## src/rtl/fir_pkg.sv

```systemverilog
// rtl/fir_pkg.sv - shared state encoding and width helpers for the sequential FIR
package fir_pkg;

    typedef enum logic [1:0] {
        ST_IDLE  = 2'd0,
        ST_MAC   = 2'd1,
        ST_ROUND = 2'd2
    } fir_state_e;

    // Wide enough that TAPS full-scale products can never wrap.
    function automatic int acc_width(input int dw, input int cw, input int taps);
        return dw + cw + $clog2(taps);
    endfunction

    function automatic logic [63:0] round_const(input int shift);
        return (shift > 0) ? (64'd1 << (shift - 1)) : 64'd0;
    endfunction

endpackage

```

## src/rtl/fir_coef_bank.sv

```systemverilog
// rtl/fir_coef_bank.sv - shadow/active coefficient banks with deferred commit
module fir_coef_bank
    import fir_pkg::*;
#(
    parameter int TAPS = 21,
    parameter int CW   = 16,
    parameter int IW   = $clog2(TAPS)
) (
    input  logic                 clk,
    input  logic                 reset,
    input  logic                 coef_wr,
    input  logic [IW-1:0]        coef_addr,
    input  logic [CW-1:0]        coef_data,
    input  logic                 coef_commit,
    input  logic                 busy_i,
    input  logic                 done_i,
    input  logic [IW-1:0]        rd_idx_i,
    output logic [CW-1:0]        coef_current,
    output logic signed [CW-1:0] rd_coef_o
);

    localparam logic [IW:0] TAPS_W = TAPS[IW:0];

    logic signed [CW-1:0] shadow_q [TAPS];
    logic signed [CW-1:0] shadow_d [TAPS];
    logic signed [CW-1:0] active_q [TAPS];
    logic                 pending_q;
    logic                 pending_d;
    logic                 commit_now;
    logic                 addr_ok;

    assign addr_ok = ({1'b0, coef_addr} < TAPS_W);

    always_comb begin
        for (int i = 0; i < TAPS; i++) begin
            shadow_d[i] = shadow_q[i];
        end
        if (coef_wr && addr_ok) begin
            shadow_d[coef_addr] = coef_data;
        end
    end

    // A commit seen mid-computation waits for the ROUND->IDLE edge so the
    // active bank stays frozen while a sample is being filtered.
    always_comb begin
        commit_now = (coef_commit && (!busy_i || done_i)) || (pending_q && done_i);
        pending_d  = pending_q;
        if (done_i) begin
            pending_d = 1'b0;
        end else if (coef_commit && busy_i) begin
            pending_d = 1'b1;
        end
    end

    always_ff @(posedge clk or negedge reset) begin
        if (!reset) begin
            for (int i = 0; i < TAPS; i++) begin
                shadow_q[i] <= '0;
                active_q[i] <= '0;
            end
            pending_q <= 1'b0;
        end else begin
            for (int i = 0; i < TAPS; i++) begin
                shadow_q[i] <= shadow_d[i];
                if (commit_now) begin
                    active_q[i] <= shadow_d[i];
                end
            end
            pending_q <= pending_d;
        end
    end

    assign coef_current = addr_ok ? shadow_q[coef_addr] : '0;
    assign rd_coef_o    = active_q[rd_idx_i];

endmodule

```

## src/rtl/fir_seq_param.sv

```systemverilog
// rtl/fir_seq_param.sv - sequential single-multiplier FIR with rounding and saturation
module fir_seq_param
    import fir_pkg::*;
#(
    parameter int TAPS  = 21,
    parameter int DW    = 16,
    parameter int CW    = 16,
    parameter int OW    = 24,
    parameter int SHIFT = 8
) (
    input  logic                      clk,
    input  logic                      reset,
    input  logic [DW-1:0]             din,
    input  logic                      din_valid,
    output logic                      din_ready,
    output logic [OW-1:0]             dout,
    output logic                      dout_valid,
    output logic                      sat,
    input  logic                      coef_wr,
    input  logic [$clog2(TAPS)-1:0]   coef_addr,
    input  logic [CW-1:0]             coef_data,
    input  logic                      coef_commit,
    output logic [CW-1:0]             coef_current
);

    localparam int IW = $clog2(TAPS);
    localparam int AW = acc_width(DW, CW, TAPS);
    localparam int PW = DW + CW;
    localparam int RW = AW + 1;
    localparam int SW = (RW > OW) ? RW : OW;
    localparam logic signed [RW-1:0] RND     = RW'(round_const(SHIFT));
    localparam logic [OW-1:0]        SAT_MAX = {1'b0, {(OW-1){1'b1}}};
    localparam logic [OW-1:0]        SAT_MIN = {1'b1, {(OW-1){1'b0}}};

    fir_state_e           state_q, state_d;
    logic [IW-1:0]        idx_q, idx_d;
    logic signed [DW-1:0] x_q [TAPS];
    logic signed [AW-1:0] acc_q, acc_d;
    logic [OW-1:0]        res_q, res_d;
    logic                 res_sat_q, res_sat_d;
    logic                 out_pend_q;
    logic [OW-1:0]        dout_q;
    logic                 dout_valid_q;
    logic                 sat_q;

    logic                 accept;
    logic                 busy;
    logic                 done;
    logic                 last_tap;
    logic signed [DW-1:0] x_sel;
    logic signed [CW-1:0] rd_coef;
    logic signed [PW-1:0] prod;
    logic signed [RW-1:0] rsum;
    logic signed [RW-1:0] rshf;
    logic signed [SW-1:0] rext;
    logic [SW-OW:0]       hi;
    logic                 clip;

    fir_coef_bank #(
        .TAPS (TAPS),
        .CW   (CW),
        .IW   (IW)
    ) u_bank (
        .clk          (clk),
        .reset        (reset),
        .coef_wr      (coef_wr),
        .coef_addr    (coef_addr),
        .coef_data    (coef_data),
        .coef_commit  (coef_commit),
        .busy_i       (busy),
        .done_i       (done),
        .rd_idx_i     (idx_q),
        .coef_current (coef_current),
        .rd_coef_o    (rd_coef)
    );

    assign accept   = din_valid && din_ready;
    assign last_tap = (idx_q == IW'(TAPS - 1));

    always_ff @(posedge clk or negedge reset) begin
        if (!reset) begin
            state_q <= ST_IDLE;
        end else begin
            state_q <= state_d;
        end
    end

    always_comb begin
        state_d = state_q;
        case (state_q)
            ST_IDLE:  if (accept)   state_d = ST_MAC;
            ST_MAC:   if (last_tap) state_d = ST_ROUND;
            ST_ROUND: state_d = ST_IDLE;
            default:  state_d = ST_IDLE;
        endcase
    end

    always_comb begin
        din_ready = (state_q == ST_IDLE);
        busy      = (state_q != ST_IDLE);
        done      = (state_q == ST_ROUND);
    end

    assign x_sel = x_q[idx_q];
    assign prod  = PW'(x_sel) * PW'(rd_coef);

    always_comb begin
        acc_d = acc_q;
        idx_d = idx_q;
        if (accept) begin
            acc_d = '0;
            idx_d = '0;
        end else if (state_q == ST_MAC) begin
            acc_d = acc_q + AW'(prod);
            idx_d = idx_q + 1'b1;
        end
    end

    // Clipping is detected by the bits above the output sign bit disagreeing.
    always_comb begin
        rsum      = RW'(acc_q) + RND;
        rshf      = rsum >>> SHIFT;
        rext      = SW'(rshf);
        hi        = rext[SW-1:OW-1];
        clip      = !((&hi) || !(|hi));
        res_d     = res_q;
        res_sat_d = res_sat_q;
        if (done) begin
            res_d     = clip ? (rext[SW-1] ? SAT_MIN : SAT_MAX) : rext[OW-1:0];
            res_sat_d = clip;
        end
    end

    always_ff @(posedge clk or negedge reset) begin
        if (!reset) begin
            for (int k = 0; k < TAPS; k++) begin
                x_q[k] <= '0;
            end
            acc_q        <= '0;
            idx_q        <= '0;
            res_q        <= '0;
            res_sat_q    <= 1'b0;
            out_pend_q   <= 1'b0;
            dout_q       <= '0;
            dout_valid_q <= 1'b0;
            sat_q        <= 1'b0;
        end else begin
            if (accept) begin
                x_q[0] <= din;
                for (int k = 1; k < TAPS; k++) begin
                    x_q[k] <= x_q[k-1];
                end
            end
            acc_q        <= acc_d;
            idx_q        <= idx_d;
            res_q        <= res_d;
            res_sat_q    <= res_sat_d;
            out_pend_q   <= done;
            dout_valid_q <= out_pend_q;
            sat_q        <= out_pend_q && res_sat_q;
            if (out_pend_q) begin
                dout_q <= res_q;
            end
        end
    end

    assign dout       = dout_q;
    assign dout_valid = dout_valid_q;
    assign sat        = sat_q;

endmodule

```

## config.mk

```make
export PLATFORM = asap7
export DESIGN_NAME = fir_seq_param
export DESIGN_NICKNAME = d
export VERILOG_FILES = /design/src/rtl/fir_pkg.sv /design/src/rtl/fir_coef_bank.sv /design/src/rtl/fir_seq_param.sv
export SDC_FILE = /design/constraint.sdc
export NUM_CORES = 2
export LEC_CHECK = 0
export ABC_CLOCK_PERIOD_IN_PS = 2570
export BUFFER_PORTS_ARGS = -buffer_cell BUFx2_ASAP7_75t_R
export CORE_AREA = 3 3 34 57.4
export CORNER = WC
export CTS_BUF_LIST = BUFx4_ASAP7_75t_R
export CTS_CLUSTER_DIAMETER = 30
export DETAILED_ROUTE_END_ITERATION = 8
export DIE_AREA = 0 0 37 60.4
export PLACE_DENSITY = 0.78
export SYNTH_ARGS = -nofsm -noshare
export SYNTH_HDL_FRONTEND = slang
export SYNTH_SLANG_ARGS = --single-unit
```

## constraint.sdc

```tcl
# times in ps, capacitances in fF
create_clock -name clk -period 2570 [get_ports clk]
set_input_delay 257 -clock clk [delete_from_list [all_inputs] [get_ports clk]]
set_output_delay 257 -clock clk [all_outputs]
set_load 10 [all_outputs]
```

== Word level (Yosys, flattened, before mapping) ==
Cells that the tools add are included.
Widths: inputs -> output; s select.

* Add/subtract/negate cells: 3
* $mul: 1
* Order comparisons: 4
* Equal/unequal tests: 5
* Multiplexer cells: 25
* Bitwise operators: 2
* Reduce and logical (&&, ||, !) cells: 20

{| class="wikitable"
|+ Operator list
! cell !! number
|-
| $bwmux 336 || 1
|-
| $mux 336 || 1
|-
| $bmux 16 s5 || 3
|-
| $mux 16 || 8
|-
| $demux 16 s5 || 1
|-
| $mux 37 || 2
|-
| $mux 24 || 2
|-
| $add 37x9->38 const B || 1
|-
| $add 37x32->37 || 1
|-
| $mul 16x16->32 || 1
|-
| $ge 6x6->1 const B || 2
|-
| $not 5->6 || 2
|-
| $mux 5 || 2
|-
| $logic_and 1x1->1 || 7
|-
| $reduce_and 7->1 || 1
|-
| $reduce_or 7->1 || 1
|-
| $lt 6x1->1 const B || 1
|-
| $reduce_bool 2->1 || 3
|-
| $add 5x1->5 const B || 1
|-
| $eq 5x5->1 const B || 1
|-
| $lt 5x5->1 const B || 1
|-
| $mux 2 || 2
|-
| $pmux 2 s2 || 1
|-
| $logic_not 1->1 || 3
|-
| other kinds (8) || 11
|}

* Bits in registers: 1105
* Input bits: 42
* Output and inout bits: 43
* Logic and storage cells: 133

== Depth between registers and ports, before layout ==
* Depth in word-level cells: 8
* Gate-level depth with buffers: 42
* Mapped depth without buffers: 30

== Modules after synthesis ==
From an unflattened synthesis, not the netlist that was laid out.

* Cell total of the unflattened synthesis: 7292
* Area, all modules: 1005.830 µm²

{| class="wikitable"
|+ Modules (own cells, without submodules)
! module !! instances !! cells an instance !! area each (µm²) !! sequential area each (µm²)
|-
| fir_coef_bank || 1 || 3496 || 511.743 || 255.121
|-
| fir_seq_param || 1 || 3796 || 494.087 || 163.763
|}

== Least setup slack after synthesis ==
OpenSTA, ideal clock, no wires.

* Path type: reg-to-reg
* Start: reg idx_q[0]
* End: reg acc_q[29]
* Setup time: 41.1 ps
* Arrival time: 2152.3 ps
* Data required time: 2528.9 ps
* Setup slack: 376.6 ps
* Cell stages (with the launch flop): 42
* Buffers on the path: 15
* Period minus slack after synthesis: 2193.4 ps
* Path through: DFFASRHQNx1 > BUFx6f > BUFx3 > BUFx2 > BUFx3 > BUFx3 > BUFx3 > BUFx2 > BUFx2 > BUFx2 > BUFx2 > BUFx2 > BUFx2 > OA211x2 > OR3x1 > AND3x1 > AO21x1 > AO222x2 > [6 not listed] > FAx1 > INVx1 > AND2x2 > OA211x2 > AO21x1 > BUFx2 > FAx1 > AO21x1 > OR2x2 > OA31x2 > OA31x2 > AND4x1 > OR5x1 > AND2x2 > AO221x1 > OA211x2 > XNOR2x1 > OAI22x1

* Cells in the longest elaborated chain, start to end: 8
* Elaborated cells between the ends (all ways): 11
* Those cells by class: add/sub: 1; mul: 1; mux: 8; bitwise: 1

{| class="wikitable"
|+ Ends and longest elaborated chain
! item !! RTL line !! RTL
|-
| from (decl) || fir_seq_param.sv:36 || <nowiki>logic [IW-1:0] idx_q, idx_d;</nowiki>
|-
| from (signal assigned) || fir_seq_param.sv:155 || <nowiki>idx_q <= idx_d;</nowiki>
|-
| $not 5->6 (not written as such) * || fir_coef_bank.sv:74, fir_seq_param.sv:104 ||
|-
| $bmux 16 s5, on equally long branches || fir_seq_param.sv:104, fir_coef_bank.sv:74 ||
|-
| $mux 16, on equally long branches (2 in series) || fir_seq_param.sv:104, fir_coef_bank.sv:74 ||
|-
| $mul 16x16->32 * || fir_seq_param.sv:105 || <nowiki>assign prod = PW'(x_sel) * PW'(rd_coef);</nowiki>
|-
| $add 37x32->37 * || fir_seq_param.sv:114 || <nowiki>acc_d = acc_q + AW'(prod);</nowiki>
|-
| $mux 37 * || fir_seq_param.sv:113 || <nowiki>end else if (state_q == ST_MAC) begin</nowiki>
|-
| $mux 37 * || fir_seq_param.sv:110 || <nowiki>if (accept) begin</nowiki>
|-
| to (signal assigned) || fir_seq_param.sv:139 || <nowiki>acc_q <= '0;</nowiki>
|-
| to (signal assigned) || fir_seq_param.sv:154 || <nowiki>acc_q <= acc_d;</nowiki>
|-
| to (decl) || fir_seq_param.sv:38 || <nowiki>logic signed [AW-1:0] acc_q, acc_d;</nowiki>
|}

Mark *: on every way between the ends. The rest lies on a longest branch, timed or not. The select of a mux whose other input is x is not followed.
A chain may end at the register's enable or synchronous reset.

== Worst setup path after layout ==
Ends and elaborated chain as after synthesis.

==> results_dict.tcl <==
set metrics [dict create \
    netlist_top_cells_count "1105 x DFFASRHQNx1, 942 x INVx1, 879 x NAND2x1, 746 x AO21x1, 705 x OA21x2" \
    drc 0 \
    core_um2 1671 \
    path_class "flip-flop to flip-flop" \
    slew_headroom_pct -2.373 \
    nets 8575 \
    fin_util_pct 63.92 \
    period_share_pct 84.23 \
    worst-endpoint-required_ps 2736 \
    clk_latency_ps 213 \
    dr.pass1.iters 4 \
    final_cells 8861 \
    drt_iter0_markers 2004 \
    yosysSeqAreaShare_pct 41.89 \
    rsz0062_at_grt "no" \
    period_needed_ps 2165 \
    timing.fmax_mhz 461.9 \
    clkSinkCount 1105 \
    cts_setup_buffers 0 \
    io_pins 85 \
    crit_path_max_fanout 78 \
    drtAntennaViolNets 0 \
    cp_slowest_cell "FAx1" \
    area_delta_synth_final_pct 6.805 \
    worst_hold_slack_ps 62.95 \
    rr_startpoint "idx_q[0]" \
    syn_area_um2 1000 \
    die_h_um 60.40 \
    fin_setup_tns_ps 0 \
    grt_pass1_vias 63690 \
    via_per_inst 7.834 \
    yosys.area.top_type_share_pct 41.89 \
    initial_core_util_pct 59.85 \
    io_buffers 84 \
    synth_cell_types 41 \
    cts_htree_levels 4 \
    yosysMostFrequentCell "DFFASRHQNx1" \
    die_area_um2 2235 \
    synthTopCellsByArea "DFFASRHQNx1 42%, NAND2x1 7.7%, OA21x2 7.2%" \
    cts_root_buf "BUFx4" \
    worst_pin_slew_ps 327.6 \
    timing_hold_violations_final 0 \
    cts.hold.buffers_added 0 \
    grt_start_max_net_pins 101 \
    yosys.area.top_type "DFFASRHQNx1" \
    cp.arrival_ps 2331 \
    numCtsBuffers 184 \
    r2r-end "acc_q[29]" \
    rows 200 \
    diodes 0 \
    drive_above_1_share_pct 28.88 \
    violations "slew limit" \
    routabilityCongestion 0.6004 \
    setup_viol 0 \
    cts_max_path_buffers 4 \
    outcome "finished with violations" \
    dp.cells 8557 \
    clk_pin_slew_worst_paths_ps 28 \
    grt_pass1_wl_um 36320 \
    drv_cap 0 \
    die-width_um 37 \
    synth_ff_type "DFFASRHQNx1" \
    grt_overflow 0 \
    synth_seq_cells 1105 \
    grt_usage_pct 12.76 \
    vias 69420 \
    endpoint_kind "flip-flop" \
    hp-class "input pin to async pin" \
    routed_wl_um 24250 \
    max_stage_delay_ps 190 \
    finalClockSkew_ps 18.68 \
    dp_hpwl_um 16120 \
    startpoint_type "flip-flop" \
    drv_slew 25 \
    yosysWarnings 1 \
    rr_worst_depth 29 \
    ys_async_sr_fraction_pct 100.0 \
    cts.repair.resized 0 \
    avgSynthCellArea_um2 0.1365 \
    cts_tree "done" \
    synthCells 7323 \
    reg2reg_slack_ps 405 \
    routedWlPerCell_um 2.737 \
]
## logic make-up (layout without fill, tap and decap cells)
family	Yosys count	count (layout)	synth area share, %
compound gates	2132	2132	22.25
xor+xnor	172	172	2.762
fa+ha+maj	344	344	6.636
buf+inv	1527	1460	8.432
flops	1105	1105	41.89
other cells	1	1105	0.004374
simple gates	2042	2042	18.03
## placed cells by master, fill, tap and decap left out, drive strengths merged, types with 75 or more instances in the layout
| cell type | netlist | final |
|---|---|---|
| NAND2 | 879 | 879 |
| OA21 | 705 | 705 |
| AND2 | 493 | 493 |
| INV | 943 | 974 |
| AO21 | 746 | 746 |
| TIEHI | 1 | 1105 |
| XNOR2 | 111 | 111 |
| AOI21 | 130 | 130 |
| DFFASRHQN | 1105 | 1105 |
| BUF | 584 | 486 |
| OR3 | 117 | 117 |
| OA211 | 367 | 367 |
| NOR2 | 361 | 361 |
| AND3 | 75 | 75 |
| FA | 291 | 291 |
## per-stage QoR
| stage | area [µm²] | setup WS, ps |
|---|---|---|
| floorplan | 1048 | 376.6 |
| finish | 1068 | 405.2 |
| global placement | 1038 | 453.4 |
| CTS | 1068 | 426.5 |
| global route | 1068 | 343.6 |
| detailed placement | 1038 | 434.8 |
## worst max-delay path by stage
stage,slack [ps],endpoint,startpoint,cells past startpoint
after floorplan,377,acc_q[29],idx_q[0],41
after global placement,453,acc_q[29],idx_q[0],29
after detailed placement,435,acc_q[29],idx_q[0],29
after CTS,427,acc_q[29],idx_q[0],29
after global routing,344,acc_q[29],idx_q[0],29
final,405,acc_q[29],idx_q[0],29
## layer usage
layer,GRT usage [%],routed length (µm),vias to the layer above
M2,25.82,6723,39620
M3,30.26,13690,5411
M4,2.352,3013,552
M6,0,8,0
M7,0,0,-
M5,2.993,813,6
M1,-,-,23830
## worst max-delay path: cells and delay by family (launching register included)
family | cells | cell delay (ps)
adders and majority gates | 3 | 448
buffers and inverters | 4 | 417
AOI/OAI and AO/OA | 10 | 505
DFF | 1 | 165
xor gates and xnor gates | 1 | 34
and+or+nand+nor | 11 | 502
## registers in the layout, summed over array words and instances, names as in the netlist
name	cells
acc_q	37
dout	24
dout_valid	1
idx_q	5
out_pend_q	1
res_q	24
res_sat_q	1
sat	1
state_q	2
u_bank.active_q	336
u_bank.pending_q	1
u_bank.shadow_q	336
x_q	336
## area by class of cell
cell class | count | area [µm²]
fill | 8847 | 602.9
clock buffer | 273 | 27.86
multi-input combinational | 4690 | 496.7
tap | 501 | 14.61
inverter | 943 | 41.41
timing repair buffer | 213 | 18.24
tie | 1105 | 48.33
clock inverter | 31 | 1.925
sequential | 1105 | 418.9
Power is not shown: default switching activity piles up to over one toggle a cycle in this logic, so the estimate is an artifact.
